The PDK used here is ASAP7 with modified .lib files: the timing, capacitance and power values were changed, while the .lef, .gds and wire RC files are unchanged. All results below are for the modified .lib, and differ from what the original PDK gives.

--- config.mk ---
export PLATFORM = asap7
export DESIGN_NAME = spi_slave_rx
export DESIGN_NICKNAME = d
export VERILOG_FILES = /design/src/rtl/spi_slave_rx.sv
export SDC_FILE = /design/constraint.sdc
export NUM_CORES = 1
export LEC_CHECK = 0
export ABC_AREA = 1
export BUFFER_PORTS_ARGS = -buffer_cell BUFx4_ASAP7_75t_R
export CAP_MARGIN = 20
export CORE_ASPECT_RATIO = 0.8
export CORE_MARGIN = 1
export CORE_UTILIZATION = 45
export CORNER = TC
export DETAILED_ROUTE_END_ITERATION = 8
export GPL_ROUTABILITY_DRIVEN = 0
export MAX_ROUTING_LAYER = M5
export PLACE_DENSITY = 0.62
export REMOVE_ABC_BUFFERS = 1
export SETUP_SLACK_MARGIN = 40.0
export SLEW_MARGIN = 40
export SYNTH_ARGS = -nofsm -noshare
export SYNTH_HDL_FRONTEND = slang
export SYNTH_SLANG_ARGS = --single-unit
export TC_NLDM_LIB_FILES = /design/modified/asap7sc7p5t_AO_RVT_TT_nldm_211120.lib /design/modified/asap7sc7p5t_INVBUF_RVT_TT_nldm_220122.lib /design/modified/asap7sc7p5t_OA_RVT_TT_nldm_211120.lib /design/modified/asap7sc7p5t_SIMPLE_RVT_TT_nldm_211120.lib /design/modified/asap7sc7p5t_SEQ_RVT_TT_nldm_220123.lib
--- constraint.sdc ---
# times in ps, capacitances in fF
create_clock -name clk -period 420 [get_ports clk]
set_clock_uncertainty 10 [all_clocks]
set_input_delay 63 -clock clk [delete_from_list [all_inputs] [get_ports clk]]
set_output_delay 63 -clock clk [all_outputs]
set_load 1 [all_outputs]
--- src/rtl/spi_slave_rx.sv ---
// SPI mode-0 slave with a receive shifter and a transmit shifter.
//
// The SPI pins are brought into the clk domain through SYNC_STAGES flops.
// All edges are detected on the synchronized copies only.
// Received words come out MSB first on rx_data, with a one-cycle rx_valid strobe.
// Transmit words are handed in through a one-word holding buffer (tx_data/tx_valid/tx_ready).
// The transmit shifter drives spi_miso.
//
// Ports
//   clk, rst      system clock (rising edge) and asynchronous active-high reset
//   spi_sclk      SPI clock, CPOL=0 / CPHA=0
//   spi_cs_n      chip select, active low
//   spi_mosi      master-out data
//   spi_miso      slave-out data (MSB of the TX shifter while a frame is active)
//   spi_miso_oe   MISO output enable, high during a frame
//   rx_data       last completed received word
//   rx_valid      one-cycle pulse when rx_data updates
//   tx_data       next word to transmit
//   tx_valid      tx_data is valid
//   tx_ready      the TX holding buffer is empty
//   frame_active  a CS-low frame is in progress
//   rx_abort      one-cycle pulse when CS rises with a partial word
//   tx_underrun   one-cycle pulse when the TX shifter reloads from an empty buffer
//   word_count    completed words in the current frame, saturating at 255
module spi_slave_rx #(
    parameter int WORD_W      = 16,
    parameter int SYNC_STAGES = 2
) (
    input  logic              clk,
    input  logic              rst,
    input  logic              spi_sclk,
    input  logic              spi_cs_n,
    input  logic              spi_mosi,
    output logic              spi_miso,
    output logic              spi_miso_oe,
    output logic [WORD_W-1:0] rx_data,
    output logic              rx_valid,
    input  logic [WORD_W-1:0] tx_data,
    input  logic              tx_valid,
    output logic              tx_ready,
    output logic              frame_active,
    output logic              rx_abort,
    output logic              tx_underrun,
    output logic [7:0]        word_count
);

    localparam int CNT_W = (WORD_W > 1) ? $clog2(WORD_W) : 1;

    typedef enum logic {
        IDLE,
        SHIFT
    } state_t;

    state_t state, next_state;

    logic [SYNC_STAGES-1:0] sclk_sync, cs_sync, mosi_sync;
    logic sclk_s, cs_s, mosi_s;
    logic sclk_prev, cs_prev;
    logic sclk_rise, sclk_fall, cs_rise, cs_fall;

    logic             start, stop;
    logic             shift_bit, fall_evt, last_bit;
    logic             reload, tx_accept;
    logic [CNT_W-1:0] bit_cnt;
    logic             word_done;
    logic [WORD_W-1:0] rx_shift;
    logic [WORD_W-1:0] tx_shift;
    logic [WORD_W-1:0] tx_buf;
    logic             buf_full;
    logic             reload_pending;

    // Synchronizer chains.
    // Reset loads the idle bus levels so that leaving reset cannot look like an edge.
    always_ff @(posedge clk or posedge rst) begin
        if (rst) begin
            sclk_sync <= '0;
            cs_sync   <= '1;
            mosi_sync <= '0;
        end else begin
            sclk_sync[0] <= spi_sclk;
            cs_sync[0]   <= spi_cs_n;
            mosi_sync[0] <= spi_mosi;
            for (int i = 1; i < SYNC_STAGES; i++) begin
                sclk_sync[i] <= sclk_sync[i-1];
                cs_sync[i]   <= cs_sync[i-1];
                mosi_sync[i] <= mosi_sync[i-1];
            end
        end
    end

    assign sclk_s = sclk_sync[SYNC_STAGES-1];
    assign cs_s   = cs_sync[SYNC_STAGES-1];
    assign mosi_s = mosi_sync[SYNC_STAGES-1];

    // Previous synchronized levels, used for edge detection.
    always_ff @(posedge clk or posedge rst) begin
        if (rst) begin
            sclk_prev <= 1'b0;
            cs_prev   <= 1'b1;
        end else begin
            sclk_prev <= sclk_s;
            cs_prev   <= cs_s;
        end
    end

    assign sclk_rise = sclk_s & ~sclk_prev;
    assign sclk_fall = ~sclk_s & sclk_prev;
    assign cs_fall   = ~cs_s & cs_prev;
    assign cs_rise   = cs_s & ~cs_prev;

    // Next-state logic.
    // start and stop mark the single cycle in which a frame opens or closes.
    always_comb begin
        next_state = state;
        start      = 1'b0;
        stop       = 1'b0;
        case (state)
            IDLE: begin
                if (cs_fall) begin
                    next_state = SHIFT;
                    start      = 1'b1;
                end
            end
            SHIFT: begin
                if (cs_rise) begin
                    next_state = IDLE;
                    stop       = 1'b1;
                end
            end
            default: next_state = IDLE;
        endcase
    end

    // A CS rise takes priority over SCLK edges seen in the same cycle.
    assign shift_bit = (state == SHIFT) && !cs_rise && sclk_rise;
    assign fall_evt  = (state == SHIFT) && !cs_rise && sclk_fall;
    assign last_bit  = (bit_cnt == CNT_W'(WORD_W - 1));
    assign reload    = start || (fall_evt && reload_pending);
    assign tx_accept = tx_valid && !buf_full;

    // State register and the frame-level status outputs.
    always_ff @(posedge clk or posedge rst) begin
        if (rst) begin
            state        <= IDLE;
            frame_active <= 1'b0;
            spi_miso_oe  <= 1'b0;
            rx_abort     <= 1'b0;
        end else begin
            state    <= next_state;
            rx_abort <= stop && (bit_cnt != '0);
            if (start) begin
                frame_active <= 1'b1;
                spi_miso_oe  <= 1'b1;
            end else if (stop) begin
                frame_active <= 1'b0;
                spi_miso_oe  <= 1'b0;
            end
        end
    end

    // Receive path.
    // word_done delays the word hand-off by one cycle after the wrapping SCLK rise.
    // Any partial word is dropped: the next frame restarts at bit 0 and shifts in a full word.
    always_ff @(posedge clk or posedge rst) begin
        if (rst) begin
            bit_cnt    <= '0;
            rx_shift   <= '0;
            word_done  <= 1'b0;
            rx_data    <= '0;
            rx_valid   <= 1'b0;
            word_count <= '0;
        end else begin
            word_done <= shift_bit && last_bit;
            rx_valid  <= word_done;
            if (start || stop) begin
                bit_cnt <= '0;
            end else if (shift_bit) begin
                bit_cnt <= last_bit ? '0 : bit_cnt + 1'b1;
            end
            if (shift_bit) begin
                rx_shift <= {rx_shift[WORD_W-2:0], mosi_s};
            end
            if (word_done) begin
                rx_data <= rx_shift;
            end
            if (start) begin
                word_count <= '0;
            end else if (word_done && (word_count != 8'hFF)) begin
                word_count <= word_count + 8'd1;
            end
        end
    end

    // Transmit path.
    // The shifter loads at frame start and on the first SCLK fall after each word wrap.
    // On any other SCLK fall it shifts left.
    // A reload takes the buffered word, or zero with tx_underrun if the buffer is empty.
    // tx_ready depends only on buf_full, so a buffered word reloaded in a cycle keeps
    // tx_ready low for that cycle.
    // The buffer is not touched by CS rise, so a held word carries over into the next frame.
    always_ff @(posedge clk or posedge rst) begin
        if (rst) begin
            tx_shift       <= '0;
            tx_buf         <= '0;
            buf_full       <= 1'b0;
            reload_pending <= 1'b0;
            tx_underrun    <= 1'b0;
        end else begin
            tx_underrun <= reload && !buf_full;
            if (reload) begin
                tx_shift <= buf_full ? tx_buf : '0;
            end else if (fall_evt) begin
                tx_shift <= {tx_shift[WORD_W-2:0], 1'b0};
            end
            if (tx_accept) begin
                tx_buf   <= tx_data;
                buf_full <= 1'b1;
            end else if (reload) begin
                buf_full <= 1'b0;
            end
            if (start || stop) begin
                reload_pending <= 1'b0;
            end else if (shift_bit && last_bit) begin
                reload_pending <= 1'b1;
            end else if (reload) begin
                reload_pending <= 1'b0;
            end
        end
    end

    assign tx_ready = ~buf_full;
    assign spi_miso = frame_active & tx_shift[WORD_W-1];

endmodule
--- asap7_excerpts/config.mk ---
# From asap7/config.mk (excerpt)
# A value set with ?= is a default, which the design's own settings replace.
export DONT_USE_CELLS          = *x1p*_ASAP7* *xp*_ASAP7*
export DONT_USE_CELLS          += SDF* ICG*
export IO_PLACER_H             ?= M4
export IO_PLACER_V             ?= M5
export MIN_ROUTING_LAYER       ?= M2
export MIN_CLK_ROUTING_LAYER   ?= M4
export MAX_ROUTING_LAYER       ?= M7
--- asap7_excerpts/tech.lef ---
# From asap7/lef/asap7_tech_1x_201209.lef (excerpt)
LAYER M1
  TYPE ROUTING ;
  DIRECTION VERTICAL ;
  PITCH 0.036 ;
  WIDTH 0.018 ;
END M1
LAYER M2
  TYPE ROUTING ;
  DIRECTION HORIZONTAL ;
  WIDTH 0.018 ;
  PITCH 0.045 0.036 ;
END M2
LAYER M3
  TYPE ROUTING ;
  DIRECTION VERTICAL ;
  PITCH 0.036 ;
  WIDTH 0.018 ;
END M3
LAYER M4
  TYPE ROUTING ;
  DIRECTION HORIZONTAL ;
  PITCH 0.048 ;
  WIDTH 0.024 ;
END M4
LAYER M5
  TYPE ROUTING ;
  DIRECTION VERTICAL ;
  PITCH 0.048 ;
  WIDTH 0.024 ;
END M5
LAYER M6
  TYPE ROUTING ;
  DIRECTION HORIZONTAL ;
  PITCH 0.064 ;
  WIDTH 0.032 ;
END M6
LAYER M7
  TYPE ROUTING ;
  DIRECTION VERTICAL ;
  PITCH 0.064 ;
  WIDTH 0.032 ;
  TYPE ROUTING ;
  DIRECTION VERTICAL ;
END M7
# From asap7/lef/asap7sc7p5t_28_R_1x_220121a.lef (excerpt)
SITE asap7sc7p5t
  CLASS CORE ;
  SIZE 0.054 BY 0.270 ;
END asap7sc7p5t
--- asap7_excerpts/setRC.tcl ---
# From asap7/setRC.tcl (excerpt)
# kohm/um and fF/um, for estimates until the routed wires are extracted.
set_layer_rc -layer M2 -resistance 4.62311E-02 -capacitance 1.84542E-01
set_layer_rc -layer M3 -resistance 3.63251E-02 -capacitance 1.53955E-01
set_layer_rc -layer M4 -resistance 2.03083E-02 -capacitance 1.89434E-01
set_layer_rc -layer M5 -resistance 1.93005E-02 -capacitance 1.71593E-01
set_layer_rc -layer M6 -resistance 1.18619E-02 -capacitance 1.76146E-01
set_layer_rc -layer M7 -resistance 1.25311E-02 -capacitance 1.47030E-01
set_wire_rc -signal -resistance 3.23151E-02 -capacitance 1.73323E-01
set_wire_rc -clock -resistance 5.13971E-02 -capacitance 1.44549E-01
--- asap7_excerpts/modified/cells.lib ---
/* modified .lib: these are not the original PDK's values */
/* Excerpt of the modified library that the flow read. It holds, for a selection of cell families,
   the type with the most total area after synthesis (run 1). Some cells of the worst setup path
   after synthesis (run 1) are included. Delay tables are given for some arcs of that path, cut to
   the rows and columns near its slews and loads. The other tables are samples, cut to their first
   index points. Units and nominal conditions, the same in each file, are given once. Other cells,
   attributes and tables are omitted. */
/* /design/modified/asap7sc7p5t_AO_RVT_TT_nldm_211120.lib (modified) */
library (asap7sc7p5t_AO_RVT_TT_nldm_211120) {
  delay_model : table_lookup;
  capacitive_load_unit (1,ff);
  leakage_power_unit : "1pW";
  time_unit : "1ps";
  voltage_unit : "1V";
  nom_voltage : 0.7;
  lu_table_template (delay_template_7x7_x1) {
    variable_1 : input_net_transition;
    variable_2 : total_output_net_capacitance;
  }
  power_lut_template (power_template_7x7_x1) {
    variable_1 : input_transition_time;
    variable_2 : total_output_net_capacitance;
  }
  cell (AO21x1_ASAP7_75t_R) {
    area : 0.08748;
    leakage_power () {
      value : 149.24;
    }
    pin (Y) {
      direction : output;
      function : "(A1 * A2) + (B)";
      timing () {
        related_pin : "A1";
        timing_sense : positive_unate;
        timing_type : combinational;
        cell_fall (delay_template_7x7_x1) {
          index_1 ("5, 10");
          index_2 ("0.72, 1.44, 2.88, 5.76");
          values ( \
            "12.807, 14.7816, 18.1999, 24.4858", \
            "13.7595, 15.7366, 19.1613, 25.4488" \
          );
        }
      }
      internal_power () {
        related_pin : "B";
        when : "(!A1 * !A2)";
        rise_power (power_template_7x7_x1) {
          index_1 ("5, 10");
          index_2 ("0.72, 1.44, 2.88");
          values ( \
            "0.0677182, 0.0704344, 0.0726582", \
            "0.064931, 0.0674938, 0.0697993" \
          );
        }
      }
    }
    pin (A1) {
      direction : input;
      capacitance : 0.400338;
    }
    pin (A2) {
      direction : input;
      capacitance : 0.410414;
    }
    pin (B) {
      direction : input;
      capacitance : 0.410931;
    }
  }
}
/* /design/modified/asap7sc7p5t_INVBUF_RVT_TT_nldm_220122.lib (modified) */
library (asap7sc7p5t_INVBUF_RVT_TT_nldm_211120) {
  lu_table_template (delay_template_7x7_x1) {
    variable_1 : input_net_transition;
    variable_2 : total_output_net_capacitance;
  }
  power_lut_template (power_template_7x7_x1) {
    variable_1 : input_transition_time;
    variable_2 : total_output_net_capacitance;
  }
  cell (BUFx2_ASAP7_75t_R) {
    area : 0.0729;
    leakage_power () {
      value : 135.062;
    }
    pin (Y) {
      direction : output;
      function : "A";
      timing () {
        related_pin : "A";
        timing_sense : positive_unate;
        timing_type : combinational;
        cell_rise (delay_template_7x7_x1) {
          index_1 ("5, 10, 20");
          index_2 ("1.44, 2.88");
          values ( \
            "14.2255, 17.0106", \
            "15.7187, 18.4453", \
            "18.4324, 21.1775" \
          );
        }
      }
      internal_power () {
        related_pin : "A";
        rise_power (power_template_7x7_x1) {
          index_1 ("5, 10, 20");
          index_2 ("1.44, 2.88");
          values ( \
            "0.189434, 0.198493", \
            "0.185461, 0.193768", \
            "0.177191, 0.182494" \
          );
        }
      }
    }
    pin (A) {
      direction : input;
      capacitance : 0.502222;
    }
  }
  cell (INVx1_ASAP7_75t_R) {
    area : 0.04374;
    leakage_power () {
      value : 88.5047;
    }
    pin (Y) {
      direction : output;
      function : "!A";
      timing () {
        related_pin : "A";
        timing_sense : negative_unate;
        timing_type : combinational;
        cell_rise (delay_template_7x7_x1) {
          index_1 ("10, 20");
          index_2 ("0.72, 1.44, 2.88, 5.76");
          values ( \
            "7.04648, 9.40888, 14.0234, 23.2778", \
            "9.39049, 12.3676, 17.1433, 26.2906" \
          );
        }
      }
    }
    pin (A) {
      direction : input;
      capacitance : 0.564134;
    }
  }
}
/* /design/modified/asap7sc7p5t_OA_RVT_TT_nldm_211120.lib (modified) */
library (asap7sc7p5t_OA_RVT_TT_nldm_211120) {
  lu_table_template (delay_template_7x7_x1) {
    variable_1 : input_net_transition;
    variable_2 : total_output_net_capacitance;
  }
  cell (OA21x2_ASAP7_75t_R) {
    area : 0.10206;
    leakage_power () {
      value : 177.822;
    }
    pin (Y) {
      direction : output;
      function : "(A1 * B) + (A2 * B)";
      timing () {
        related_pin : "A1";
        timing_sense : positive_unate;
        timing_type : combinational;
        cell_rise (delay_template_7x7_x1) {
          index_1 ("5, 10, 20");
          index_2 ("1.44, 2.88, 5.76");
          values ( \
            "20.8246, 24.4656, 30.7851", \
            "22.3261, 25.9646, 32.2764", \
            "25.5943, 29.1776, 35.5004" \
          );
        }
      }
    }
    pin (A1) {
      direction : input;
      capacitance : 0.493669;
    }
    pin (A2) {
      direction : input;
      capacitance : 0.520553;
    }
    pin (B) {
      direction : input;
      capacitance : 0.509662;
    }
  }
}
/* /design/modified/asap7sc7p5t_SIMPLE_RVT_TT_nldm_211120.lib (modified) */
library (asap7sc7p5t_SIMPLE_RVT_TT_nldm_211120) {
  lu_table_template (delay_template_7x7_x1) {
    variable_1 : input_net_transition;
    variable_2 : total_output_net_capacitance;
  }
  cell (AND2x2_ASAP7_75t_R) {
    area : 0.08748;
    pin (Y) {
      direction : output;
      function : "(A * B)";
      timing () {
        related_pin : "B";
        timing_sense : positive_unate;
        timing_type : combinational;
        cell_fall (delay_template_7x7_x1) {
          index_1 ("20, 40, 80");
          index_2 ("1.44, 2.88");
          values ( \
            "19.9854, 22.5204", \
            "25.2827, 27.9057", \
            "32.7439, 35.5382" \
          );
        }
      }
    }
    pin (A) {
      direction : input;
      capacitance : 0.502659;
    }
    pin (B) {
      direction : input;
      capacitance : 0.547375;
    }
  }
  cell (AND3x1_ASAP7_75t_R) {
    area : 0.08748;
    leakage_power () {
      value : 120.912;
    }
    pin (Y) {
      direction : output;
      function : "(A * B * C)";
    }
    pin (A) {
      direction : input;
      capacitance : 0.613345;
    }
    pin (B) {
      direction : input;
      capacitance : 0.575136;
    }
    pin (C) {
      direction : input;
      capacitance : 0.574382;
    }
  }
  cell (NAND2x1_ASAP7_75t_R) {
    area : 0.08748;
    leakage_power () {
      value : 176.997;
    }
    pin (Y) {
      direction : output;
      function : "(!A) + (!B)";
      timing () {
        related_pin : "A";
        timing_sense : negative_unate;
        timing_type : combinational;
        cell_rise (delay_template_7x7_x1) {
          index_1 ("5, 10");
          index_2 ("0.72, 1.44, 2.88");
          values ( \
            "10.5846, 13.6081, 19.5053", \
            "12.3343, 15.4571, 21.3345" \
          );
        }
      }
    }
    pin (A) {
      direction : input;
      capacitance : 0.70303;
    }
    pin (B) {
      direction : input;
      capacitance : 0.703135;
    }
  }
  cell (NOR2x1_ASAP7_75t_R) {
    area : 0.08748;
    leakage_power () {
      value : 102.578;
    }
    pin (Y) {
      direction : output;
      function : "(!A * !B)";
      timing () {
        related_pin : "B";
        timing_sense : negative_unate;
        timing_type : combinational;
        cell_fall (delay_template_7x7_x1) {
          index_1 ("10, 20");
          index_2 ("0.72, 1.44");
          values ( \
            "8.60785, 10.9646", \
            "11.098, 14.0924" \
          );
        }
      }
    }
    pin (A) {
      direction : input;
      capacitance : 0.700952;
    }
    pin (B) {
      direction : input;
      capacitance : 0.712026;
    }
  }
  cell (OR3x1_ASAP7_75t_R) {
    area : 0.08748;
    leakage_power () {
      value : 163.986;
    }
    pin (Y) {
      direction : output;
      function : "(A) + (B) + (C)";
      timing () {
        related_pin : "A";
        timing_sense : positive_unate;
        timing_type : combinational;
        cell_rise (delay_template_7x7_x1) {
          index_1 ("5, 10");
          index_2 ("0.72, 1.44");
          values ( \
            "9.57938, 11.7828", \
            "10.7859, 12.9851" \
          );
        }
      }
    }
    pin (A) {
      direction : input;
      capacitance : 0.467292;
    }
    pin (B) {
      direction : input;
      capacitance : 0.436919;
    }
    pin (C) {
      direction : input;
      capacitance : 0.437145;
    }
  }
  cell (TIEHIx1_ASAP7_75t_R) {
    area : 0.04374;
    leakage_power () {
      value : 1.73613;
    }
    pin (H) {
      direction : output;
      function : "1";
    }
  }
  cell (XNOR2x2_ASAP7_75t_R) {
    area : 0.16038;
    leakage_power () {
      value : 231.806;
    }
    pin (Y) {
      direction : output;
      function : "(A * B) + (!A * !B)";
      timing () {
        related_pin : "A";
        timing_sense : positive_unate;
        timing_type : combinational;
        when : "B";
        cell_rise (delay_template_7x7_x1) {
          index_1 ("5, 10");
          index_2 ("1.44, 2.88");
          values ( \
            "17.4284, 20.3697", \
            "18.3473, 21.2882" \
          );
        }
      }
    }
    pin (A) {
      direction : input;
      capacitance : 0.671132;
    }
    pin (B) {
      direction : input;
      capacitance : 0.64884;
    }
  }
}
/* /design/modified/asap7sc7p5t_SEQ_RVT_TT_nldm_220123.lib (modified) */
library (asap7sc7p5t_SEQ_RVT_TT_nldm_220123) {
  lu_table_template (delay_template_7x7) {
    variable_1 : input_net_transition;
    variable_2 : total_output_net_capacitance;
  }
  power_lut_template (passive_power_template_7x1) {
    variable_1 : input_transition_time;
  }
  cell (DFFASRHQNx1_ASAP7_75t_R) {
    area : 0.37908;
    leakage_power () {
      value : 369.35;
    }
    pin (QN) {
      direction : output;
      function : "IQN";
      timing () {
        related_pin : "CLK";
        timing_sense : non_unate;
        timing_type : rising_edge;
        cell_fall (delay_template_7x7) {
          index_1 ("5, 10, 20");
          index_2 ("2.88, 5.76");
          values ( \
            "46.3791, 55.6453", \
            "47.5723, 56.8384", \
            "49.8913, 59.159" \
          );
        }
      }
    }
    pin (CLK) {
      direction : input;
      capacitance : 0.342545;
      internal_power () {
        when : "(!D * !RESETN * !SETN * !QN)";
        rise_power (passive_power_template_7x1) {
          index_1 ("5, 10");
          values ( \
            "0.205601, 0.203363" \
          );
        }
      }
    }
    pin (D) {
      direction : input;
      capacitance : 0.415642;
    }
    pin (RESETN) {
      direction : input;
      capacitance : 0.547445;
    }
    pin (SETN) {
      direction : input;
      capacitance : 0.798793;
    }
    ff (IQN,IQNN) {
      clear : "!SETN";
      clocked_on : "CLK";
      next_state : "!D";
      preset : "!RESETN";
    }
  }
}
The following results are with the modified .lib, not the original.
* Word-level counts from Yosys, hierarchy flattened
Index checks and enable logic that the tools add are counted.
** Word-level totals
- Flip-flop bits (word level) :: 92
- Bits of input ports :: 22
- Output and inout port bits :: 31
- Word-level logic and storage cells :: 74
** Operators by class
- Add/sub/neg operators :: 2
- Equality and inequality tests :: 2
- Multiplexer cells :: 20
- Bitwise gates (word level) :: 11
- Reductions and logical operators :: 20
** Operator list (count)
- $mux 16 :: 3
- $mux 8 :: 2
- $mux 4 :: 3
- $mux 1 :: 11
- $reduce_bool 2->1 :: 5
- $logic_and 1x1->1 :: 9
- $add 8x1->8 const B :: 1
- $ne 8x8->1 const B :: 1
- $not 1->1 :: 6
- $and 1x1->1 :: 5
- $add 4x1->4 const B :: 1
- $eq 4x4->1 const B :: 1
- $reduce_bool 4->1 :: 1
- $reduce_bool 3->1 :: 1
- $logic_not 1->1 :: 2
- $logic_or 1x1->1 :: 2
- $pmux 1 s2 :: 1

* Longest topological paths before layout
Gate-level depths: netlist (run 1).
- Word-level depth :: 10
- Mapped depth :: 7
- Depth with buffers taken out :: 7

* Worst setup path after synthesis (run 1)
Ideal clock, no wire load.
- Path kind :: register to register
- From :: reg cs_sync[1]
- To :: reg buf_full
- Setup time :: 12.7 ps
- Data arrival time :: 150.8 ps
- Data required time :: 397.3 ps
- Path slack :: 246.5 ps
- Stages on the path, launching flop included :: 8
- Path buffers :: 0
- Period minus slack after synthesis :: 173.5 ps
- Path through :: DFFASRHQNx1 > AND2x2 > AO21x1 > INVx1 > NOR2x1 > NOR2x1 > NOR2x1 > INVx1
** Between the ends
- Word-level cells in the longest chain between the ends :: 7
- Elaborated cells between the ends (all ways) :: 11
- Those cells by class :: 2 x mux; 3 x bitwise; 6 x reduce/logical
** Ends and longest elaborated chain
- start, declared :: RTL line 56 : logic [SYNC_STAGES-1:0] sclk_sync, cs_sync, mosi_sync;
- start signal, assigned by index :: RTL line 85 : cs_sync[i] <= cs_sync[i-1];
- $and 1x1->1 :: RTL line 109 : assign cs_rise = cs_s & ~cs_prev;
- $logic_not 1->1 :: RTL line 136 : assign fall_evt = (state == SHIFT) && !cs_rise && sclk_fall;
- $logic_and 1x1->1 (2 in a row) :: RTL line 136
- $logic_and 1x1->1 :: RTL line 138 : assign reload = start || (fall_evt && reload_pending);
- $logic_or 1x1->1 * :: RTL line 138
- $reduce_bool 2->1 (no line) *
- end signal, assigned :: RTL line 205 : buf_full <= 1'b0;
- end signal, assigned :: RTL line 217 : buf_full <= 1'b1;
- end signal, assigned :: RTL line 219 : buf_full <= 1'b0;
- end, declared :: RTL line 69 : logic buf_full;
Every way passes the cells marked *; elsewhere a longest branch is shown, timed or not.
A chain may end at the register's enable or synchronous reset.

* Worst setup path in the final report (run 1)
- From :: reg buf_full
- To :: out tx_ready
** Between the ends
- Word-level cells in the longest chain between the ends :: 1
** Ends and longest elaborated chain
- $not 1->1 :: RTL line 231 : assign tx_ready = ~buf_full;
- end, declared :: RTL line 40 : output logic tx_ready,
No other way between the ends.

* The excerpt's cells in the synthesized netlist (run 1)
** Instances and area
- DFFASRHQNx1 :: count 92, area 34.875 um2
- AO21x1 :: count 55, area 4.811 um2
- BUFx2 :: count 65, area 4.738 um2
- NOR2x1 :: count 49, area 4.287 um2
- INVx1 :: count 92, area 4.024 um2
- AND3x1 :: count 29, area 2.537 um2
- AND2x2 :: count 22, area 1.925 um2
- OA21x2 :: count 15, area 1.531 um2
- NAND2x1 :: count 15, area 1.312 um2
- OR3x1 :: count 7, area 0.612 um2
- XNOR2x2 :: count 1, area 0.160 um2
- TIEHIx1 :: count 1, area 0.044 um2
- types not in the excerpt (14) :: count 54, area 6.488 um2
- total :: count 497, area 67.345 um2

* Slew, load and delay along the worst setup path after synthesis (run 1)
Ideal clock, no wire load.
** Launch
- Path kind :: register to register
- Launch clock arrival :: 0.0 ps
** Arc by arc
- DFFASRHQNx1 :: arc CLK to QN, transitions rise to fall, slew at the input 0.0 ps, fanout 3, load 3.23 fF, cell delay 46.3 ps
- AND2x2 :: arc B to Y, transitions fall to fall, slew at the input 27.9 ps, fanout 2, load 1.05 fF, cell delay 21.4 ps
- AO21x1 :: arc A1 to Y, transitions fall to fall, slew at the input 7.4 ps, fanout 4, load 2.28 fF, cell delay 17.2 ps
- INVx1 :: arc A to Y, transitions fall to rise, slew at the input 12.9 ps, fanout 6, load 3.32 fF, cell delay 16.4 ps
- NOR2x1 :: arc A to Y, transitions rise to fall, slew at the input 25.8 ps, fanout 4, load 2.72 fF, cell delay 21.5 ps
- NOR2x1 :: arc B to Y, transitions fall to rise, slew at the input 25.8 ps, fanout 1, load 0.71 fF, cell delay 12.6 ps
- NOR2x1 :: arc B to Y, transitions rise to fall, slew at the input 14.8 ps, fanout 1, load 0.56 fF, cell delay 9.2 ps
- INVx1 :: arc A to Y, transitions fall to rise, slew at the input 10.9 ps, fanout 1, load 0.42 fF, cell delay 6.2 ps
** End of the path
- Data arrival time :: 150.8 ps
- Data required time :: 397.3 ps
- Path slack :: 246.5 ps

The following results are with the modified .lib, not the original.
==> results list, run 1 <==
- Warnings from Yosys: 1
- Number of nets with antenna violations after detailed routing: 0
* Cell Int Power: 357 uW
- Worst-margin pin slew: 159 ps
- GRT Resource Usage Total: 8.40%
- Leading post-synthesis cells by cell area: DFFASRHQNx1_ASAP7_75t_R, AO21x1_ASAP7_75t_R, BUFx2_ASAP7_75t_R, NOR2x1_ASAP7_75t_R, AOI21x1_ASAP7_75t_R
* Detailed-route wire length per cell: 1.44 um
- The first TritonRoute pass finished after 3 iterations.
* Crit path capture type: output pin
* Library cell contributing the largest single delay on the critical path: DFFASRHQNx1_ASAP7_75t_R
- Hold-fix buffer count after cts: 0
- Clock Path Buffers: 2
* Post-detail-place hpwl: 690 um
- For this design the static power due to leakage is 0.0661 uW.
- The detailed router placed 3852 vias in this run.
- Number of global-route vias before repair: 3765
* Sum Neg Setup Slack: 0 ps
* Layout Nets: 606
- IR analysis of the VDD net gives a maximum drop of 0.00225 V.
- In this run the tool buffered the top-level ports with 52 buffer cells.
* Setup Buffers After CTS: 0
- Critical path required time: 347 ps
* Violation count after the first detailed-route iteration: 91
- CP Class: flip-flop to output pin
- After layout, the worst path uses 59.3% of the clock period.
- Setup repair after global routing left no endpoint under its margin.
- Of the total power, the clock network draws 26.9%.
- Startpoint class of the critical path: flip-flop
- Effective utilization at floorplan: 45.8%
- Relative slew slack: 50.2%
* Final critical-path required period: 249 ps
- After synthesis, the largest area contributor takes up 51.8% of total cell area.
- Post-synthesis area per instance: 0.136 um2
- The first global-routing pass estimated 1.71 mm of wire.
- Cells fill 51.5% of the core in the end.
* Share of final-layout standard cells stronger than drive strength 1: 20.0%
- In this run the vertical extent of the chip is 12.9 um.
* TritonCTS buffer count: 9
- In this run the core area contains 40 standard-cell rows.
- Net switching is 33.8% of the power.
- Sequential cells were found to cover 51.8% of the synthesized design area.
- TritonCTS built the clock tree.
* Number of gates given a new drive strength after cts: 0
- Final setup viols: 0
- Share of flip-flops with an asynchronous set or reset after synthesis: 100%
- Dividing the detail-routed via count by the number of cells gives 5.76.
- The synthesized design spends more area on one cell type than any other, namely DFFASRHQNx1_ASAP7_75t_R.
- Boundary Pins: 53
* Commonest cells after routing, fill and taps aside: DFFASRHQNx1_ASAP7_75t_R, TIEHIx1_ASAP7_75t_R, INVx1_ASAP7_75t_R
- Global routing finished with a remaining overflow of 0.
* Classification of the worst-slack hold path: input port to flip-flop
- Together, buffers and inverters on the worst path number 1.
- After detailed routing, the number of remaining DRC violations is 0.
- # Max-Cap Violations: 0
- In this run the cell area of the synthesized design comes to 67.3 um2.
- Die width: 15.7 um
- Cell-by-cell trace of the critical path: BUFx4
- The cell family contributing the most delay on the critical path is flip-flops.
* Layout overhead on the synthesized area: 12.4%
- After technology mapping, the gate count stands at 497.
* H-tree depth reported by CTS: 3
- Of the total power, combinational logic draws 28.0%.
- Entering global routing, the biggest net connects 53 pins.
- Wire length after detailed routing: 962 um
- Clock tree root driver cell: BUFx4_ASAP7_75t_R
* Net switching power figure: 182 uW
- The netlist uses 26 different library cells.
- Timing would allow up to 4010 MHz.
- Insertion delay to the later sink of the worst-skew pair: 52 ps
- For this run, the leading register cell type out of synthesis is DFFASRHQNx1_ASAP7_75t_R.
- Fin. max-slew vios: 0
* Worst Path Max Fanout: 21
* Number of diodes: 0
- Clk sink count: 92
- After clock tree synthesis, the clock-pin slew on the worst setup and hold paths is 19 ps.
- Signal arrival time at the worst endpoint: 176 ps
- Registers are responsible for 45.1% of the overall power.
* Area enclosed by the die boundary: 203 um2
* Final-report hold violation count: 0
- Dividing total power by cell area gives a power density of 7130 mW/mm2.
* Register bit count reported by yosys: 92
- The largest single stage delay on the critical path is 80 ps.
- The flow ran to the end, and the final reports show no timing, DRC or antenna violations.
- The core region is 147 um2.
[metal layers]
metal / global-route usage (%) / wire [um] / up-vias
M1: - / - / 1564
M2: 15.3 / 436 / 2140
M3: 12.2 / 448 / 119
M4: 2.73 / 54 / 29
M5: 1.63 / 22 / 0
M6: - / 0 / 0
M7: - / 0 / -
[synth_stat cells, types with 2 or more instances]
cell and instances:
AOI211x1_ASAP7_75t_R 3, NOR2x1_ASAP7_75t_R 49, BUFx6f_ASAP7_75t_R 2, AND2x2_ASAP7_75t_R 22
INVx2_ASAP7_75t_R 4, AO21x1_ASAP7_75t_R 55, INVx1_ASAP7_75t_R 92, OR3x1_ASAP7_75t_R 7
BUFx2_ASAP7_75t_R 65, AND3x1_ASAP7_75t_R 29, NAND2x1_ASAP7_75t_R 15, AOI21x1_ASAP7_75t_R 35
DFFASRHQNx1_ASAP7_75t_R 92, OA21x2_ASAP7_75t_R 15
[final timing paths]
check                              from           end  slack, ps  depth (start not counted)
max                            buf_full      tx_ready        171                          1
max reg2reg                  cs_sync[1]  tx_shift[12]        177                          5
min in group asynchronous           rst  mosi_sync[0]         44                          2
min                            spi_mosi  mosi_sync[0]          9                          1
min reg2reg                sclk_sync[0]  sclk_sync[1]         21                          1
max in group asynchronous           rst    rx_data[0]        256                          3
[cell families after synthesis]
group	count (synthesis)	synth area share, %
simple gates	126	16.8
xor+xnor	1	0.238
buf+inv	166	14.2
other cells	1	0.0649
compound gates	111	17.0
flops	92	51.8
[layout make-up]
cell class,count,area [um2]
Tap cell,80,2.33
Clock buffer,13,1.47
Timing Repair Buffer,53,5.39
Tie cell,92,4.02
Fill cell,791,71.3
Multi-Input combinational cell,238,22.9
Clock inverter,3,0.262
Sequential cell,92,34.9
Inverter,98,4.43
[power by group through the flow]
stage                     Sequential (uW)  Clock, uW  Combinational, uW
final                                 243        145                151
after global routing                  248        157                164
after CTS                             244        150                153
after detailed placement              248          0                152
after global placement                247          0                151
after floorplan                       243          0                122
[per-stage QoR]
step           total power (uW)  worst slack, ps  std cells  hold WS, ps  instance area [um2]
6_report                    539              171        669         8.50                 75.7
5_1_grt                     569              156        669         3.21                 75.7
4_1_cts                     547              166        669         5.05                 75.7
3_5_place_dp                400              179        653         21.8                 73.9
3_3_place_gp                398              184        653         21.6                 73.9
2_1_floorplan               366              149        520         21.4                 66.2
[state kept, by name (all words and copies together) (netlist names), 2 cells and up]
signal and flops:
word_count 8, rx_data 16, tx_buf 16, mosi_sync 2, cs_sync 2, bit_cnt 4, tx_shift 16, sclk_sync 2
rx_shift 16
No activity file was read; power rests on OpenSTA's default activity.
==> run 2: changes to the inputs <==
--- a/config.mk
+++ b/config.mk
@@ -5,7 +5,7 @@
 export SDC_FILE = /design/constraint.sdc
 export NUM_CORES = 1
 export LEC_CHECK = 0
-export ABC_AREA = 1
+export ABC_AREA = 0
 export BUFFER_PORTS_ARGS = -buffer_cell BUFx4_ASAP7_75t_R
 export CAP_MARGIN = 20
 export CORE_ASPECT_RATIO = 0.8
@@ -15,7 +15,7 @@
 export DETAILED_ROUTE_END_ITERATION = 8
 export GPL_ROUTABILITY_DRIVEN = 0
 export MAX_ROUTING_LAYER = M5
-export PLACE_DENSITY = 0.62
+export PLACE_DENSITY = 0.65
 export REMOVE_ABC_BUFFERS = 1
 export SETUP_SLACK_MARGIN = 40.0
 export SLEW_MARGIN = 40
==> constraint.sdc (replaced) <==
# times in ps, capacitances in fF
create_clock -name clk -period 220 [get_ports clk]
set_clock_uncertainty 10 [all_clocks]
set_input_delay 33 -clock clk [delete_from_list [all_inputs] [get_ports clk]]
set_output_delay 33 -clock clk [all_outputs]
set_load 1 [all_outputs]
The following results are with the modified .lib, not the original.
==> run 2 against run 1 <==
  * Worst setup slack got worse by 130 ps
  * Critical path depth grew 3
  * Sequential power up 110%
  * Cell count fell by 1.5%
  * Die area shrank 6.0%
  * Area after synthesis is 6.9% lower
  * Synthesized cell count fell by 20%
  * Utilization grew 7.0 points
  * Via count rose by 10%
  * Combinational power up 89%
  * Power grew 98%
==> results list, run 2 <==
- Result of the run: finished clean
* Crit path capture type: flip-flop
- Crit share post-route: 83.0%
* Detailed-route wire length per cell: 1.67 um (+16%)
- The number of H-tree levels was 3 (unchanged).
* Worst Path Max Fanout: 4 (-81%)
- Classification of the worst-slack hold path: input port to flip-flop
- Sorting the synthesized cells by area gives the leading types as DFFASRHQNx1_ASAP7_75t_R, OA21x2_ASAP7_75t_R, NAND2x1_ASAP7_75t_R, OA211x2_ASAP7_75t_R, AOI22x1_ASAP7_75t_R.
* Final-report hold violation count: 0 (unchanged)
- The peak supply drop came to 0.00484 V (+110%).
* Most used standard cells in the synthesized netlist: DFFASRHQNx1_ASAP7_75t_R, INVx1_ASAP7_75t_R, NAND2x1_ASAP7_75t_R, OA21x2_ASAP7_75t_R, BUFx2_ASAP7_75t_R
* Combinational share of power: 26.8% (-1.2 points)
- Post-Route Utilization: 58.5% (+7.0 points)
- The critical path is of the flip-flop to flip-flop type.
- The overall global routing resource usage is 9.49% (+1.1 points).
* Power density of the placed cells: 13500 mW/mm2 (+90%)
- The maximum clock insertion buffer count was 2 (unchanged).
- Number of nets with antenna violations after detailed routing: 0 (unchanged)
- Warnings from Yosys: 1 (unchanged)
- The startpoint identified for the worst hold timing path is spi_cs_n.
- Fin. max-slew vios: 0 (unchanged)
- Register bit count reported by yosys: 92 (unchanged)
* Max Freq: 5470 MHz
- The proportion of synthesized chip area in sequential cells was 55.7% (+3.9 points).
* Boundary Pins: 53 (unchanged)
- CTS placed an instance of BUFx4_ASAP7_75t_R at the clock tree root.
- Mapped Area: 62.7 um2 (-6.9%)
- The wire length of the first global-routing pass was 1.83 mm (+7.0%).
* Clock-pin slew reported for the worst setup and hold paths after clock tree synthesis: 18 ps (about the same)
- The clock latency reported for the late side of the worst-skew pair came to 53 ps (about the same).
* Area enclosed by the die boundary: 191 um2 (-6.0%)
* Critical path startpoint: word_count[3]
- PortBufs: 52 (unchanged)
* Number of rows in the core area: 38 (-5.0%)
* Area of the core region: 135 um2 (-8.4%)
* Unrepaired setup endpoints after global routing: yes
* Layout overhead on the synthesized area: 25.7%
* Portion of synthesized cell area occupied by the leading cell type: 55.7% (+3.9 points)
* Relative slew slack: 72.3% (+22 points)
- Count of vias placed by the detailed router: 4246 (+10%)
- Share of flip-flops with an asynchronous set or reset after synthesis: 100% (unchanged)
* Die width: 15.2 um (-3.1%)
- In the synthesized netlist the dominant register cell turns out to be DFFASRHQNx1_ASAP7_75t_R.
* Post-detail-place hpwl: 725 um (+5.1%)
- Global route overflow: 0 (unchanged)
* # Max-Cap Violations: 0 (unchanged)
* Cell Int Power: 730 uW (+100%)
* Number of standard cells in the final layout excluding fillers: 659 (-1.5%)
- The pin count of the biggest net entering global routing was 29 (-45%).
- Final setup viols: 0 (unchanged)
- Drt first pass iters: 3 (unchanged)
* Reg power frac: 47.5% (+2.4 points)
* Vias per inst: 6.44 (+12%)
- Die outline height: 12.6 um (-3.0%)
* DRC errors left: 0 (unchanged)
- Cell type with the largest total area after synthesis: DFFASRHQNx1_ASAP7_75t_R
- TritonCTS built the clock tree.
* Wire length after detailed routing: 1.10 mm (+15%)
- Number of global-route vias before repair: 3881 (+3.1%)
- Critical path required time: 248 ps (-99 ps)
- Post-placement cell count: 595 (-8.9%)
- DFFASRHQNx1_ASAP7_75t_R is the most common cell in the netlist.
- Post-synthesis area per instance: 0.158 um2 (+16%)
- The number of CTS-inserted buffers came to 9 (unchanged).
- Layout Nets: 600 (-0.99%)
- Switch share: 31.6% (-2.2 points)
- Pleak: 0.0722 uW (+9.3%)
* Number of different library cells in the post-synthesis netlist: 30 (+15%)
- Share of final-layout standard cells stronger than drive strength 1: 35.0% (+15 points)
- Net switching power figure: 337 uW (+85%)
* Worst-margin pin slew: 88.6 ps (-70.7 ps)
* Effective utilization at floorplan: 46.5% (+0.72 points)
- The TritonCTS sink count came to 92 (unchanged).
- The power share of the clock group came to 25.7% (-1.2 points).
* Count of mapped cells out of synthesis: 397 (-20%)
- Final critical-path required period: 183 ps
- Signal arrival time at the worst endpoint: 211 ps (+35 ps)
- The library cells used most frequently in the layout, excluding fill and tap cells, are DFFASRHQNx1_ASAP7_75t_R, TIEHIx1_ASAP7_75t_R, BUFx4_ASAP7_75t_R.
- Reg-to-Reg Start: word_count[3]
* Violation count after the first detailed-route iteration: 131 (+44%)
- Startpoint class of the critical path: flip-flop
- Number of diodes: 0 (unchanged)
==> run 2: metrics by stage <==
step / setup TNS (ps) / power [uW] / worst slack [ps] / area [um2] / hold slack [ps]
2_1_floorplan: -585 / 697 / -32.4 / 64.0 / 15.8
3_3_place_gp: 0 / 765 / 27.5 / 72.8 / 21.5
3_5_place_dp: 0 / 770 / 22.7 / 72.8 / 21.6
4_1_cts: 0 / 1070 / 37.5 / 77.6 / 3.26
5_1_grt: 0 / 1110 / 35.6 / 78.8 / 0.221
6_report: 0 / 1070 / 37.3 / 78.8 / 5.99
==> run 2: worst paths after layout <==
path,depth (start not counted),slack (ps),endpoint
worst max-delay path,4,37,word_count[6]
worst min-delay path,3,6,cs_sync[0]
worst max register to register,4,37,word_count[6]
worst min register to register,1,18,sclk_sync[1]
max in group asynchronous,4,125,tx_buf[13]
min in group asynchronous,3,13,state
==> run 2: repair_timing <==
action                                 4_1_cts  5_1_grt
cloned                                       1        0
pin swaps                                    2        3
setup buffers                               12       12
hold buffers                                23        0
endpoints found under the hold margin       34        0
gates resized for setup                      5        7
setup endpoints to repair                   33       29
==> run 2: worst max-delay path: stages, from the launching register on <==
cell                     delay, ps
DFFASRHQNx1_ASAP7_75t_R         49
OR5x1_ASAP7_75t_R               41
OR4x1_ASAP7_75t_R               31
NAND2x1_ASAP7_75t_R             12
OA211x2_ASAP7_75t_R             27
==> run 2: cells by family (layout without fill, tap and decap cells) <==
group / after synthesis / count (layout) / synth area share, %
flops: 92 / 92 / 55.7
simple gates: 105 / 105 / 15.2
compound gates: 119 / 120 / 21.5
other cells: 1 / 92 / 0.0698
buf+inv: 80 / 174 / 7.52
==> run 2: layer usage <==
layer  part of all wire [%]  wire (um)  track usage, %
M2                       42        467            18.6
M3                       46        505            12.4
M4                      7.6         84            2.45
M5                      4.2         46            2.97
M6                        0          0               -
M7                        0          0               -
==> run 2: final cells by class <==
cell class / count / area (um2)
inverter: 46 / 2.10
fill: 734 / 55.8
clock inverter: 3 / 0.175
sequential: 92 / 34.9
timing repair buffer: 112 / 10.7
tap: 76 / 2.22
tie: 92 / 4.02
multi-input combinational: 225 / 23.2
clock buffer: 13 / 1.52
==> run 2: power groups by stage <==
stage	clock (uW)	combinational (uW)	sequential (uW)
after floorplan	0	185	512
after global placement	0	249	515
after detailed placement	0	254	516
after CTS	281	283	508
after global routing	295	304	515
final	274	286	507
